--- config.mk ---
export PLATFORM = asap7
export DESIGN_NAME = temp_monitor
export DESIGN_NICKNAME = d
export VERILOG_FILES = /design/src/rtl/temp_monitor.sv
export SDC_FILE = /design/constraint.sdc
export NUM_CORES = 1
export LEC_CHECK = 0
export BUFFER_PORTS_ARGS = -buffer_cell BUFx4_ASAP7_75t_R
export CORE_UTILIZATION = 45
export CORNER = TC
export CTS_CLUSTER_SIZE = 28
export DETAILED_ROUTE_END_ITERATION = 10
export PLACE_DENSITY = 0.7
export REMOVE_ABC_BUFFERS = 1
export SYNTH_ARGS = -nofsm -noshare
export SYNTH_HDL_FRONTEND = slang
export SYNTH_SLANG_ARGS = --single-unit
--- constraint.sdc ---
# times in ps, capacitances in fF
create_clock -name clk -period 1170 [get_ports clk]
set_clock_uncertainty 20 [all_clocks]
set_input_delay 58.5 -clock clk [delete_from_list [all_inputs] [get_ports clk]]
set_output_delay 58.5 -clock clk [all_outputs]
set_load 5 [all_outputs]
--- src/rtl/temp_monitor.sv ---
// temp_monitor: converts a 13-bit two's complement temperature sample
// (0.0625 C/LSB) into a signed 4-digit BCD display value (hundreds, tens,
// ones, tenths). It also keeps an over-temperature alarm with debounce and
// hysteresis, and tracks the signed min/max of the samples.
//
// Ports:
//   clk          - sole clock, rising edge
//   rst          - asynchronous active-high reset
//   raw_valid    - one-cycle strobe for a new sensor word
//   raw[15:0]    - sensor word; raw[15:3] is the temperature t
//   thr_hi[7:0]  - signed integer C alarm-set threshold
//   thr_lo[7:0]  - signed integer C alarm-clear threshold
//   clr_minmax   - level request to restart min/max tracking
//   busy         - a conversion is in progress
//   bcd_valid    - one-cycle pulse when the outputs update
//   sign         - displayed value is negative
//   bcd[15:0]    - magnitude digits {hundreds,tens,ones,tenths}
//   alarm        - over-temperature flag
//   min_t, max_t - signed min/max t since the last clear
//   minmax_valid - min_t/max_t hold at least one sample
module temp_monitor #(
  parameter int ALARM_DEBOUNCE = 2
) (
  input  logic        clk,
  input  logic        rst,
  input  logic        raw_valid,
  input  logic [15:0] raw,
  input  logic [7:0]  thr_hi,
  input  logic [7:0]  thr_lo,
  input  logic        clr_minmax,
  output logic        busy,
  output logic        bcd_valid,
  output logic        sign,
  output logic [15:0] bcd,
  output logic        alarm,
  output logic [12:0] min_t,
  output logic [12:0] max_t,
  output logic        minmax_valid
);

  typedef enum logic [1:0] {
    IDLE  = 2'd0,
    SCALE = 2'd1,
    CONV  = 2'd2,
    DONE  = 2'd3
  } state_t;

  state_t             state_r, state_s;
  logic signed [12:0] t_r;
  logic [11:0]        v_r;
  logic               v_nz_r;
  logic [15:0]        bcd_work_r;
  logic [3:0]         bit_cnt_r;
  logic               busy_r;
  logic               bcd_valid_r;
  logic               sign_r;
  logic [15:0]        bcd_r;
  logic               alarm_r;
  logic [3:0]         deb_r;
  logic signed [12:0] min_r, max_r;
  logic               mv_r;

  logic [12:0]        mag_s;
  logic [15:0]        prod_s;
  logic [15:0]        bcd_adj_s;
  logic               over_s;
  logic               clear_s;
  logic [3:0]         deb_next_s;
  logic               alarm_next_s;

  // Double-dabble correction: add 3 to every digit that is 5 or more before the shift.
  function automatic logic [15:0] dd_adjust(input logic [15:0] d);
    logic [15:0] r;
    r = d;
    for (int i = 0; i < 4; i++) begin
      if (r[i*4 +: 4] >= 4'd5) begin
        r[i*4 +: 4] = r[i*4 +: 4] + 4'd3;
      end else begin
        r[i*4 +: 4] = r[i*4 +: 4];
      end
    end
    return r;
  endfunction

  // State register.
  always_ff @(posedge clk or posedge rst) begin
    if (rst) begin
      state_r <= IDLE;
    end else begin
      state_r <= state_s;
    end
  end

  // Next-state logic; a new sample is only taken when idle and not busy.
  always_comb begin
    state_s = state_r;
    case (state_r)
      IDLE: begin
        if (raw_valid && !busy_r) begin
          state_s = SCALE;
        end else begin
          state_s = IDLE;
        end
      end
      SCALE: state_s = CONV;
      CONV: begin
        if (bit_cnt_r == 4'd11) begin
          state_s = DONE;
        end else begin
          state_s = CONV;
        end
      end
      DONE:    state_s = IDLE;
      default: state_s = IDLE;
    endcase
  end

  // Scaling, BCD correction and alarm decision terms.
  always_comb begin
    mag_s        = 13'd0;
    prod_s       = 16'd0;
    bcd_adj_s    = 16'd0;
    over_s       = 1'b0;
    clear_s      = 1'b0;
    deb_next_s   = 4'd0;
    alarm_next_s = 1'b0;
    // |t| needs all 13 bits as unsigned: -4096 maps to 4096.
    if (t_r[12]) begin
      mag_s = 13'd0 - t_r;
    end else begin
      mag_s = t_r;
    end
    prod_s    = {3'd0, mag_s} * 16'd10;
    bcd_adj_s = dd_adjust(bcd_work_r);
    // Thresholds are whole degrees; t is in 1/16 C, so compare against thr*16.
    over_s  = (t_r >= $signed({thr_hi[7], thr_hi, 4'd0}));
    clear_s = (t_r <  $signed({thr_lo[7], thr_lo, 4'd0}));
    if (over_s) begin
      if (deb_r == 4'd15) begin
        deb_next_s = 4'd15;
      end else begin
        deb_next_s = deb_r + 4'd1;
      end
    end else begin
      deb_next_s = 4'd0;
    end
    // Clear wins over set; otherwise the flag holds.
    if (clear_s) begin
      alarm_next_s = 1'b0;
    end else if (deb_next_s >= 4'(ALARM_DEBOUNCE)) begin
      alarm_next_s = 1'b1;
    end else begin
      alarm_next_s = alarm_r;
    end
  end

  // Datapath and registered outputs.
  always_ff @(posedge clk or posedge rst) begin
    if (rst) begin
      t_r         <= 13'sd0;
      v_r         <= 12'd0;
      v_nz_r      <= 1'b0;
      bcd_work_r  <= 16'd0;
      bit_cnt_r   <= 4'd0;
      busy_r      <= 1'b0;
      bcd_valid_r <= 1'b0;
      sign_r      <= 1'b0;
      bcd_r       <= 16'd0;
      alarm_r     <= 1'b0;
      deb_r       <= 4'd0;
      min_r       <= 13'sd0;
      max_r       <= 13'sd0;
      mv_r        <= 1'b0;
    end else begin
      // busy lags the state by one edge so it covers the DONE processing cycle.
      busy_r      <= (state_r != IDLE);
      bcd_valid_r <= 1'b0;
      if (clr_minmax && (state_r != DONE)) begin
        mv_r <= 1'b0;
      end else begin
        mv_r <= mv_r;
      end
      case (state_r)
        IDLE: begin
          if (raw_valid && !busy_r) begin
            t_r <= raw[15:3];
          end else begin
            t_r <= t_r;
          end
        end
        SCALE: begin
          v_r        <= prod_s[15:4];
          v_nz_r     <= (prod_s[15:4] != 12'd0);
          bcd_work_r <= 16'd0;
          bit_cnt_r  <= 4'd0;
        end
        CONV: begin
          bcd_work_r <= {bcd_adj_s[14:0], v_r[11]};
          v_r        <= {v_r[10:0], 1'b0};
          bit_cnt_r  <= bit_cnt_r + 4'd1;
        end
        DONE: begin
          bcd_valid_r <= 1'b1;
          bcd_r       <= bcd_work_r;
          // A negative value that rounds to 000.0 is shown unsigned.
          sign_r      <= t_r[12] && v_nz_r;
          deb_r       <= deb_next_s;
          alarm_r     <= alarm_next_s;
          mv_r        <= 1'b1;
          if (!mv_r || clr_minmax) begin
            min_r <= t_r;
            max_r <= t_r;
          end else begin
            min_r <= (t_r < min_r) ? t_r : min_r;
            max_r <= (t_r > max_r) ? t_r : max_r;
          end
        end
        default: begin
          bcd_valid_r <= 1'b0;
        end
      endcase
    end
  end

  assign busy         = busy_r;
  assign bcd_valid    = bcd_valid_r;
  assign sign         = sign_r;
  assign bcd          = bcd_r;
  assign alarm        = alarm_r;
  assign min_t        = min_r;
  assign max_t        = max_r;
  assign minmax_valid = mv_r;

endmodule
==> results of run 1 <==
-- flip-flops by register name, summed over array words and instances (netlist names) --
signal,flops
min_t,13
v_r,12
state_r,2
sign,1
bcd_valid,1
bcd,16
alarm,1
busy,1
t_r,13
bit_cnt_r,4
bcd_work_r,16
minmax_valid,1
deb_r,4
v_nz_r,1
max_t,13
-- metrics by stage --
step / cell area (um2) / util (%) / setup WS [ps] / hold slack, ps / cells
3_3_place_gp: 121 / 50.6 / 520 / 36.6 / 1073
5_1_grt: 125 / 52.1 / 484 / 3.91 / 1104
3_5_place_dp: 121 / 50.6 / 521 / 36.9 / 1073
4_1_cts: 125 / 52.1 / 510 / 6.89 / 1104
2_1_floorplan: 109 / - / 465 / 34.8 / 874
6_report: 125 / 52.1 / 507 / 9.55 / 1104
-- worst max-delay path by stage --
stage,start,endpoint,slack [ps]
finish,t_r[12]$_DFFE_PP0P_,v_nz_r$_DFFE_PP0P_,507
global route,t_r[12]$_DFFE_PP0P_,v_nz_r$_DFFE_PP0P_,484
CTS,t_r[12]$_DFFE_PP0P_,v_nz_r$_DFFE_PP0P_,510
detailed placement,t_r[12]$_DFFE_PP0P_,v_nz_r$_DFFE_PP0P_,521
global placement,t_r[12]$_DFFE_PP0P_,v_nz_r$_DFFE_PP0P_,520
floorplan,t_r[12]$_DFFE_PP0P_,v_nz_r$_DFFE_PP0P_,465
-- critical path: cells and delay by family (launching register included) --
| family | cells | cell delay (ps) |
|---|---|---|
| buffers and inverters | 3 | 185 |
| XOR/XNOR | 3 | 108 |
| AND/OR/NAND/NOR | 5 | 170 |
| adder cells (fa/ha/maj) | 2 | 60 |
| AO/OA/AOI/OAI | 2 | 38 |
| flip-flops | 1 | 59 |
-- power by group through the flow --
stage | Sequential, mW | Clock (mW) | Combinational [mW]
CTS | 0.240 | 0.0610 | 0.635
floorplan | 0.243 | 0 | 0.530
detailed placement | 0.244 | 0 | 0.632
finish | 0.240 | 0.0601 | 0.633
global placement | 0.243 | 0 | 0.628
global route | 0.245 | 0.0639 | 0.661
-- routing by layer --
layer,up-vias,track usage [%],routed length [um]
M2,4480,20.4,867
M6,0,0,0
M3,393,17.1,1060
M7,-,0,0
M4,60,2.02,165
M1,3048,-,-
M5,0,1.64,49
-- synthesized netlist by cell type (all sizes together) (4+ instances only) --
cell type    n  area, um2
AND2        24       2.16
AND3        30       2.76
AND4        10       1.02
AND5         5      0.583
AO21        75       6.58
AO22        18       2.36
AO221       11       1.60
AO32         5      0.583
AOI21       14       1.63
BUF         62       4.93
DFFASRHQN   99       37.5
INV        102       4.55
MAJ         22       2.89
NAND2       83       7.26
NAND3        4      0.773
NOR2        28       2.51
OA21        89       9.08
OA211       31       3.62
OA31         4      0.875
OAI21       13       1.52
OAI22        4      0.583
OR2         11      0.962
OR3         21       1.84
OR4          7      0.729
XNOR2       33       5.35
XOR2        15       2.42
-- cell families after synthesis --
family                     Yosys count
buffers and inverters              164
and+or+nand+nor                    228
other                                1
adders and majority gates           24
DFF                                 99
xor gates and xnor gates            48
AOI/OAI and AO/OA                  274
-- final cells by class --
type	count	area, um2
timing repair buffer	100	9.68
fill	1266	115
sequential	99	37.5
tap	114	3.32
clock buffer	9	0.919
inverter	102	4.59
clock inverter	7	1.62
tie	99	4.33
multi-input combinational	574	62.7
==> results.json, run 1 <==
{
  "status": "finished clean",
  "routed-via-count": 7981,
  "drtIter0Drc": 219,
  "setup_viol": 0,
  "hp-class": "in -> reg",
  "fp.dieW_um": 17.6,
  "ant_nets": 0,
  "reg2reg_from": "t_r[12]$_DFFE_PP0P_",
  "drt-pass1-iter-count": 4,
  "syn_inst": 838,
  "cts_made_buffers": 9,
  "cts_tree": "done",
  "critical-path-top-cell-by-count": "XNOR2x2",
  "ios": 83,
  "path_max_fanout": 40,
  "ys_ff_latch": 99,
  "area_growth_pct": 13.6,
  "worst_pin_slew_ps": 234,
  "start_util_pct": 45.9,
  "cap_viol_max_count": 0,
  "avgSynthCellArea_um2": 0.131,
  "cp-start-kind": "flop",
  "ff2ff_path_depth": 15,
  "grt_pass1_vias": 7172,
  "die-area_um2": 310,
  "drive_above_1_share_pct": 36.3,
  "grt_start_max_net_pins": 59,
  "antenna_cells": 0,
  "min_to": "t_r[11]$_DFFE_PP0P_",
  "hpwl_um": 1480,
  "rsz0062_at_grt": "false",
  "yosys_most_used_dff": "DFFASRHQNx1",
  "total_power_mw": 0.933,
  "synth_comb_area_leader": "compound AO/OA/AOI/OAI gates",
  "root_buffer": "BUFx4",
  "ctsResizeCount": 0,
  "whs_path_depth": 3,
  "grt-ovfl-total": 0,
  "avgRoutedWirePerCell_um": 1.94,
  "synth_adder_area_share_pct": 3.00,
  "combinationalPowerShare_pct": 67.8,
  "fmax_ghz": 1.51,
  "cts.htree.levels": 3,
  "critPathRequiredTime_ps": 1213,
  "hold_viol": 0,
  "synth-xor-area-share_pct": 7.08,
  "final_nets": 1023,
  "cts_hold_buf": 15,
  "drcViolationCount": 0,
  "grt_first_pass_wirelength_um": 3460,
  "clock_path_buffers": 2,
  "hold_start": "raw[14]",
  "cp-end-kind": "flop",
  "num_rows": 57,
  "wl_um": 2140,
  "gr-usage-all-layers_pct": 8.44,
  "layout_min_cycle_time_ps": 663,
  "seq_power_share_pct": 25.7,
  "place.port_buffers": 79,
  "gp_congestion": 0.557,
  "yosys.area_share.simple_pct": 19.5,
  "p_clk_share_pct": 6.4,
  "critPathKind": "reg -> reg",
  "cts.clk_slew.worst_paths_ps": 34,
  "clk_latency_ps": 72,
  "core_region_area_um2": 239,
  "ff2ff_setup_slack_ps": 507,
  "tns_ps": 0,
  "viasPerCell": 7.23,
  "power_density_nw_per_um2": 7480,
  "synth.distinct_cells": 50,
  "leakage_nw": 87.3,
  "netlist_area_um2": 110,
  "slew_violations": 0,
  "relSlewSlack_pct": 26.9,
  "yosysSeqAreaShare_pct": 34.2,
  "cpPeakStageDelay_ps": 112,
  "fp.dieH_um": 17.6,
  "crit_slowest_cell": "INVx1",
  "async_reset_ff_share_pct": 100,
  "switching_share_pct": 45.1,
  "final.period_utilization_pct": 56.7,
  "crit_arrival_ps": 707,
  "worst_ir_drop_vdd_mv": 2.45,
  "cts_sinks": 99,
  "p_sw_mw": 0.421,
  "cts_setup_buffers": 0,
  "p_int_mw": 0.512,
  "synth_compound_area_share_pct": 27.6,
  "path_cells": "BUFx3 -> INVx1 -> AND3x1 -> AO21x1 -> FAx1 -> INVx1 -> FAx1 -> XNOR2x2 -> XNOR2x2 -> XNOR2x2 -> OR5x1 -> NOR2x1 -> AND3x1 -> AND5x1 -> AOI21x1",
  "layout_common_cells": "99 x DFFASRHQNx1, 99 x TIEHIx1, 95 x INVx1",
  "ys_warn_count": 1,
  "rr_endpoint": "v_nz_r$_DFFE_PP0P_"
}
Note: power is estimated with default switching activity, not from simulation.
==> inputs of run 2 (changes only) <==
--- a/config.mk
+++ b/config.mk
@@ -5,6 +5,7 @@
 export SDC_FILE = /design/constraint.sdc
 export NUM_CORES = 1
 export LEC_CHECK = 0
+export ABC_AREA = 1
 export BUFFER_PORTS_ARGS = -buffer_cell BUFx4_ASAP7_75t_R
 export CORE_UTILIZATION = 45
 export CORNER = TC
==> constraint.sdc (replaced) <==
# times in ps, capacitances in fF
create_clock -name clk -period 644 [get_ports clk]
set_clock_uncertainty 20 [all_clocks]
set_input_delay 32.2 -clock clk [delete_from_list [all_inputs] [get_ports clk]]
set_output_delay 32.2 -clock clk [all_outputs]
set_load 5 [all_outputs]
==> run 2 against run 1 <==
The run now ends with hold timing unresolved; count of clock-buffer cells in the layout is 1 higher; combinational power increased by 83%; global-route usage down 0.95 points; setup slack lost 430 ps; die area down 5.6%; first-iteration DRC count decreased by 53%; flip-flop and latch count is the same; clock power grew 71%; final cell count up 1.2%; sequential power increased by 55%; register-to-register slack worse by 430 ps; critical endpoint unchanged.
==> results.json, run 2 <==
{
  "drcViolationCount": 0,
  "cts_tree": "done",
  "seq_power_share_pct": 22.7,
  "total_power_mw": 1.64,
  "fp.dieH_um": 17.1,
  "gr-usage-all-layers_pct": 7.48,
  "p_sw_mw": 0.842,
  "synth_top_area_share_pct": 36.5,
  "worst_ir_drop_vdd_mv": 4.26,
  "clk_latency_ps": 68,
  "final.period_utilization_pct": 88.7,
  "n_fill_cell": 1247,
  "power_density_nw_per_um2": 13500,
  "cap_viol_max_count": 0,
  "cp-end-kind": "flop",
  "grt_pass1_vias": 6661,
  "netlist_area_um2": 103,
  "yosys-top-cells-count": "150 x INVx1, 99 x DFFASRHQNx1, 87 x NOR2x1",
  "ys_ff_latch": 99,
  "switching_share_pct": 51.5,
  "holdWs_ps": -1.72,
  "place.port_buffers": 79,
  "ant_nets": 0,
  "leakage_nw": 80.0,
  "layout_commonest_cell": "INVx1",
  "grt_first_pass_wirelength_um": 2980,
  "wl_m2_um": 682,
  "status": "finished, violations left",
  "worst_pin_slew_ps": 256,
  "die-area_um2": 293,
  "combinationalPowerShare_pct": 71.0,
  "setup_viol": 0,
  "core_region_area_um2": 224,
  "critPathKind": "reg -> reg",
  "critPathRequiredTime_ps": 673,
  "crit_slowest_cell": "DFFASRHQNx1",
  "path_max_fanout": 8,
  "drt-pass1-iter-count": 6,
  "viasPerCell": 6.26,
  "hpwl_um": 1330,
  "root_buffer": "BUFx4",
  "yosys_most_used_dff": "DFFASRHQNx1",
  "p_clk_share_pct": 6.3,
  "hold_viol": 1,
  "place_inst": 1057,
  "grt_start_max_net_pins": 63,
  "path_cells": "NOR2x1 -> NOR2x1 -> NAND2x1 -> NAND2x1 -> NAND2x1 -> NAND3x1 -> INVx1 -> FAx1 -> INVx1 -> FAx1 -> NAND2x1 -> AOI211x1 -> OAI21x1 -> AOI21x1 -> NAND2x1 -> NOR2x1 -> NAND2x1 -> NOR3x1 -> AOI21x1",
  "synth_most_common_cell": "INVx1",
  "p_int_mw": 0.794,
  "avgSynthCellArea_um2": 0.129,
  "routed-via-count": 6991,
  "hp-class": "in -> async",
  "ctsResizeCount": 0,
  "syn_inst": 796,
  "final_nets": 1040,
  "layout_common_cells": "149 x INVx1, 99 x DFFASRHQNx1, 99 x TIEHIx1",
  "gp_congestion": 0.530,
  "drtIter0Drc": 104,
  "num_rows": 55,
  "clock_path_buffers": 2,
  "cpPeakStageDelay_ps": 107,
  "yosysSeqAreaShare_pct": 36.5,
  "rsz0062_at_grt": "false",
  "ys_warn_count": 1,
  "m4WireLength_um": 129,
  "avgRoutedWirePerCell_um": 1.56,
  "critical-path-top-cell-by-count": "NAND2x1",
  "cts.clk_slew.worst_paths_ps": 32,
  "cp-start-kind": "flop",
  "antenna_cells": 0,
  "slew_violations": 0,
  "async_reset_ff_share_pct": 100,
  "cts_sinks": 99,
  "wl_um": 1750,
  "stdcell_count": 1117,
  "grt-ovfl-total": 0,
  "layout_min_cycle_time_ps": 571,
  "start_util_pct": 45.9,
  "synth_area_leaders": "DFFASRHQNx1 37%, NOR2x1 7.4%, OAI21x1 6.7%, INVx1 6.4%, AO21x1 5.9%",
  "drive_above_1_share_pct": 25.2,
  "area_growth_pct": 17.8,
  "fmax_ghz": 1.75,
  "tns_ps": 0,
  "final_cell_area_um2": 121,
  "failed_checks": "hold timing",
  "cts_made_buffers": 9,
  "ios": 83,
  "fp.dieW_um": 17.1,
  "synth_largest_area_cell": "DFFASRHQNx1",
  "synth.distinct_cells": 43,
  "m3_length_um": 894,
  "relSlewSlack_pct": 20.0,
  "crit_arrival_ps": 600,
  "placed_cell_area_um2": 116,
  "cts.htree.levels": 3
}
==> run 2: changes by cell type after synthesis, moves of 13 or more <==
cell     change
OA211x2     -23
NAND2x1     -20
XNOR2x2     -25
NOR2x1      +60
AOI21x1     +24
NAND2x2     +15
OA21x2      -81
INVx1       +53
BUFx2       -31
OR3x1       -13
OAI21x1     +46
==> run 2: area by class of cell <==
class | instances | area, um2 | share of cell area, %
inverter | 160 | 7.25 | 5.99
tie | 99 | 4.33 | 3.58
tap | 110 | 3.21 | 2.65
sequential | 99 | 37.5 | 31.0
clock buffer | 10 | 1.12 | 0.928
clock inverter | 6 | 0.977 | 0.807
multi-input combinational | 503 | 54.7 | 45.2
timing repair buffer | 130 | 11.9 | 9.82
==> run 2: path summary, 6_finish.rpt <==
path	slack, ps	cells after the start	end	startpoint
max in group asynchronous	469	5	t_r[1]$_DFFE_PP0P_	rst
setup reg to reg	73	19	v_nz_r$_DFFE_PP0P_	t_r[2]$_DFFE_PP0P_
setup / recovery	73	19	v_nz_r$_DFFE_PP0P_	t_r[2]$_DFFE_PP0P_
hold / removal	-2	4	bcd_valid$_DFF_PP0_	rst
min in group clk	4	5	alarm$_DFFE_PP0P_	thr_lo[6]
hold reg to reg	35	1	min_t[1]$_DFFE_PP0P_	min_t[1]$_DFFE_PP0P_
==> run 2: logic make-up after synthesis <==
kind of cell	Yosys count	share of synthesized area (%)
adders and majority gates	13	1.80
DFF	99	36.5
buffers and inverters	193	10.2
xor gates and xnor gates	25	3.93
AOI/OAI and AO/OA	234	25.4
and+or+nand+nor	231	22.1
other	1	0.0426
==> run 2: power groups by stage <==
stage | Sequential (mW) | Clock, mW | Combinational (mW)
2_1_floorplan | 0.371 | 0 | 0.994
3_3_place_gp | 0.377 | 0 | 1.14
3_5_place_dp | 0.378 | 0 | 1.15
4_1_cts | 0.372 | 0.105 | 1.17
5_1_grt | 0.379 | 0.112 | 1.23
6_report | 0.372 | 0.103 | 1.16
==> run 2: through the flow <==
step                util (%)  setup WS (ps)
floorplan                  -           40.3
global placement        51.7           79.9
detailed placement      51.7           71.2
CTS                     54.0           71.0
global route            54.1           40.8
finish                  54.1           73.0
==> run 2: metal layers <==
layer | vias to the layer above | global-route usage, % | share of wire (%)
M7 | - | 0 | 0
M6 | 0 | 0 | 0
M5 | 0 | 1.80 | 2.4
M4 | 43 | 2.41 | 7.4
M3 | 275 | 15.3 | 51
M2 | 3812 | 17.0 | 39
M1 | 2861 | - | -
==> run 2: what timing repair did <==
action                    in CTS  in global routing
setup buffers                  0                  0
hold buffers                  41                  3
hold endpoints to repair      52                  3
==> run 2: critical path, delay by kind of cell, from the launching register on <==
kind | cells | cell delay [ps]
compound gates | 4 | 57
fa+ha+maj | 2 | 85
buf+inv | 2 | 40
flops | 1 | 107
simple gates | 11 | 237
==> inputs of run 3 (changes only) <==
==> constraint.sdc (replaced) <==
# times in ps, capacitances in fF
create_clock -name clk -period 644 [get_ports clk]
set_clock_uncertainty 20 [all_clocks]
set_input_delay 0 -clock clk [delete_from_list [all_inputs] [get_ports clk]]
set_output_delay 0 -clock clk [all_outputs]
set_load 5 [all_outputs]
==> run 3 against run 2 <==
The run still ends with hold timing unresolved; wire length increased by 3.7%; combinational power hardly changed; flip-flop and latch count stayed put; largest cell class unchanged.
==> results.json, run 3 (synthesized netlist as in run 2, its figures left out) <==
{
  "cp-start-kind": "flop",
  "power_density_nw_per_um2": 13300,
  "final.period_utilization_pct": 88.5,
  "cts_made_buffers": 9,
  "cts.clk_slew.worst_paths_ps": 32,
  "core_region_area_um2": 224,
  "root_buffer": "BUFx4",
  "area_growth_pct": 20.5,
  "failed_checks": "hold timing",
  "slew_violations": 0,
  "relSlewSlack_pct": 14.4,
  "m4WireLength_um": 135,
  "grt-ovfl-total": 0,
  "drt-pass1-iter-count": 3,
  "maxUsedRoutingLayer": "M5",
  "clk_latency_ps": 70,
  "ios": 83,
  "wl_um": 1810,
  "hpwl_um": 1340,
  "ff2ff_path_depth": 19,
  "cts_setup_buffers": 0,
  "drcViolationCount": 0,
  "final_nets": 1078,
  "fmax_ghz": 1.75,
  "cts_sinks": 99,
  "stdcell_count": 1155,
  "fp.dieH_um": 17.1,
  "worst_pin_slew_ps": 274,
  "ctsResizeCount": 0,
  "worst_ir_drop_vdd_mv": 4.08,
  "wl_m2_um": 700,
  "layout_commonest_cell": "INVx1",
  "m3_length_um": 939,
  "hp-class": "in -> async",
  "start_util_pct": 45.9,
  "drive_above_1_share_pct": 27.9,
  "rsz0062_at_grt": "false",
  "routed-via-count": 7206,
  "fp.dieW_um": 17.1,
  "gp_congestion": 0.530,
  "cp-end-kind": "flop",
  "critPathKind": "reg -> reg",
  "grt_start_max_net_pins": 65,
  "num_rows": 55,
  "layout_min_cycle_time_ps": 570,
  "cts_tree": "done",
  "place_inst": 1056,
  "avgRoutedWirePerCell_um": 1.57,
  "status": "finished, violations left",
  "final_util_pct": 55.4,
  "tns_ps": 0,
  "clock_path_buffers": 2,
  "final_cell_area_um2": 124,
  "ant_nets": 0,
  "gr-usage-all-layers_pct": 7.73,
  "grt_pass1_vias": 6964,
  "holdWs_ps": -3.00,
  "antenna_cells": 0,
  "cts.htree.levels": 3,
  "setup_viol": 0,
  "viasPerCell": 6.24,
  "cap_viol_max_count": 0,
  "hold_viol": 1,
  "grt_first_pass_wirelength_um": 3080,
  "leakage_nw": 82.5,
  "drtIter0Drc": 184,
  "place.port_buffers": 79,
  "crit_arrival_ps": 599,
  "critPathRequiredTime_ps": 673,
  "die-area_um2": 293,
  "placed_cell_area_um2": 116,
  "layout_common_cells": "149 x INVx1, 99 x DFFASRHQNx1, 99 x TIEHIx1",
  "cts_hold_buf": 79,
  "path_max_fanout": 8
}
run 3: cell count changes in the layout (fill, tap and decap cells not counted):
cell / change
CKINVDCx5p33: +2
BUFx2: +40
BUFx3: -1
INVx4: -1
BUFx10: -1
CKINVDCx6p67: -1
run 3: cell type report:
type | instances | area [um2]
clock buffers | 10 | 0.991
clock inverters | 6 | 1.18
fillers | 1196 | 99.9
inverters | 160 | 7.25
multi-input cells | 503 | 54.7
flip-flops and latches | 99 | 37.5
well taps | 110 | 3.21
tie cells | 99 | 4.33
repair buffers | 168 | 14.6
run 3: critical path, cell delays in order, from the launching register on:
cell,delay [ps]
DFFASRHQNx1,107
NOR2x1,42
NOR2x1,25
NAND2x1,13
NAND2x1,27
NAND2x1,19
NAND3x1,24
INVx1,16
FAx1,22
INVx1,24
FAx1,63
NAND2x1,27
AOI211x1,16
OAI21x1,14
AOI21x1,13
NAND2x1,13
NOR2x1,14
NAND2x1,16
NOR3x1,15
AOI21x1,14
run 3: worst paths after layout:
kind / start / end / slack [ps]
max: t_r[2]$_DFFE_PP0P_ / v_nz_r$_DFFE_PP0P_ / 74
min: rst / bcd_valid$_DFF_PP0_ / -3
max reg2reg: t_r[2]$_DFFE_PP0P_ / v_nz_r$_DFFE_PP0P_ / 74
min reg2reg: min_t[1]$_DFFE_PP0P_ / min_t[1]$_DFFE_PP0P_ / 35
max in group asynchronous: rst / max_t[1]$_DFFE_PP0P_ / 542
min in group clk: thr_lo[5] / alarm$_DFFE_PP0P_ / 5
run 3: metal layers:
metal	track usage (%)	vias to the layer above
M1	-	2938
M2	17.5	3952
M3	16.1	270
M4	2.51	46
M5	1.61	0
M6	0	0
M7	0	-
run 3: report_power, final:
part / switching (mW) / internal (mW)
registers: 0.102 / 0.270
clock network: 0.0677 / 0.0324
logic: 0.676 / 0.494
total: 0.845 / 0.797
run 3: stage by stage:
| stage | power [mW] | worst slack, ps |
|---|---|---|
| 2_1_floorplan | 1.36 | 40.3 |
| 3_3_place_gp | 1.52 | 79.6 |
| 3_5_place_dp | 1.53 | 73.6 |
| 4_1_cts | 1.65 | 72.2 |
| 5_1_grt | 1.72 | 42.4 |
| 6_report | 1.64 | 73.8 |
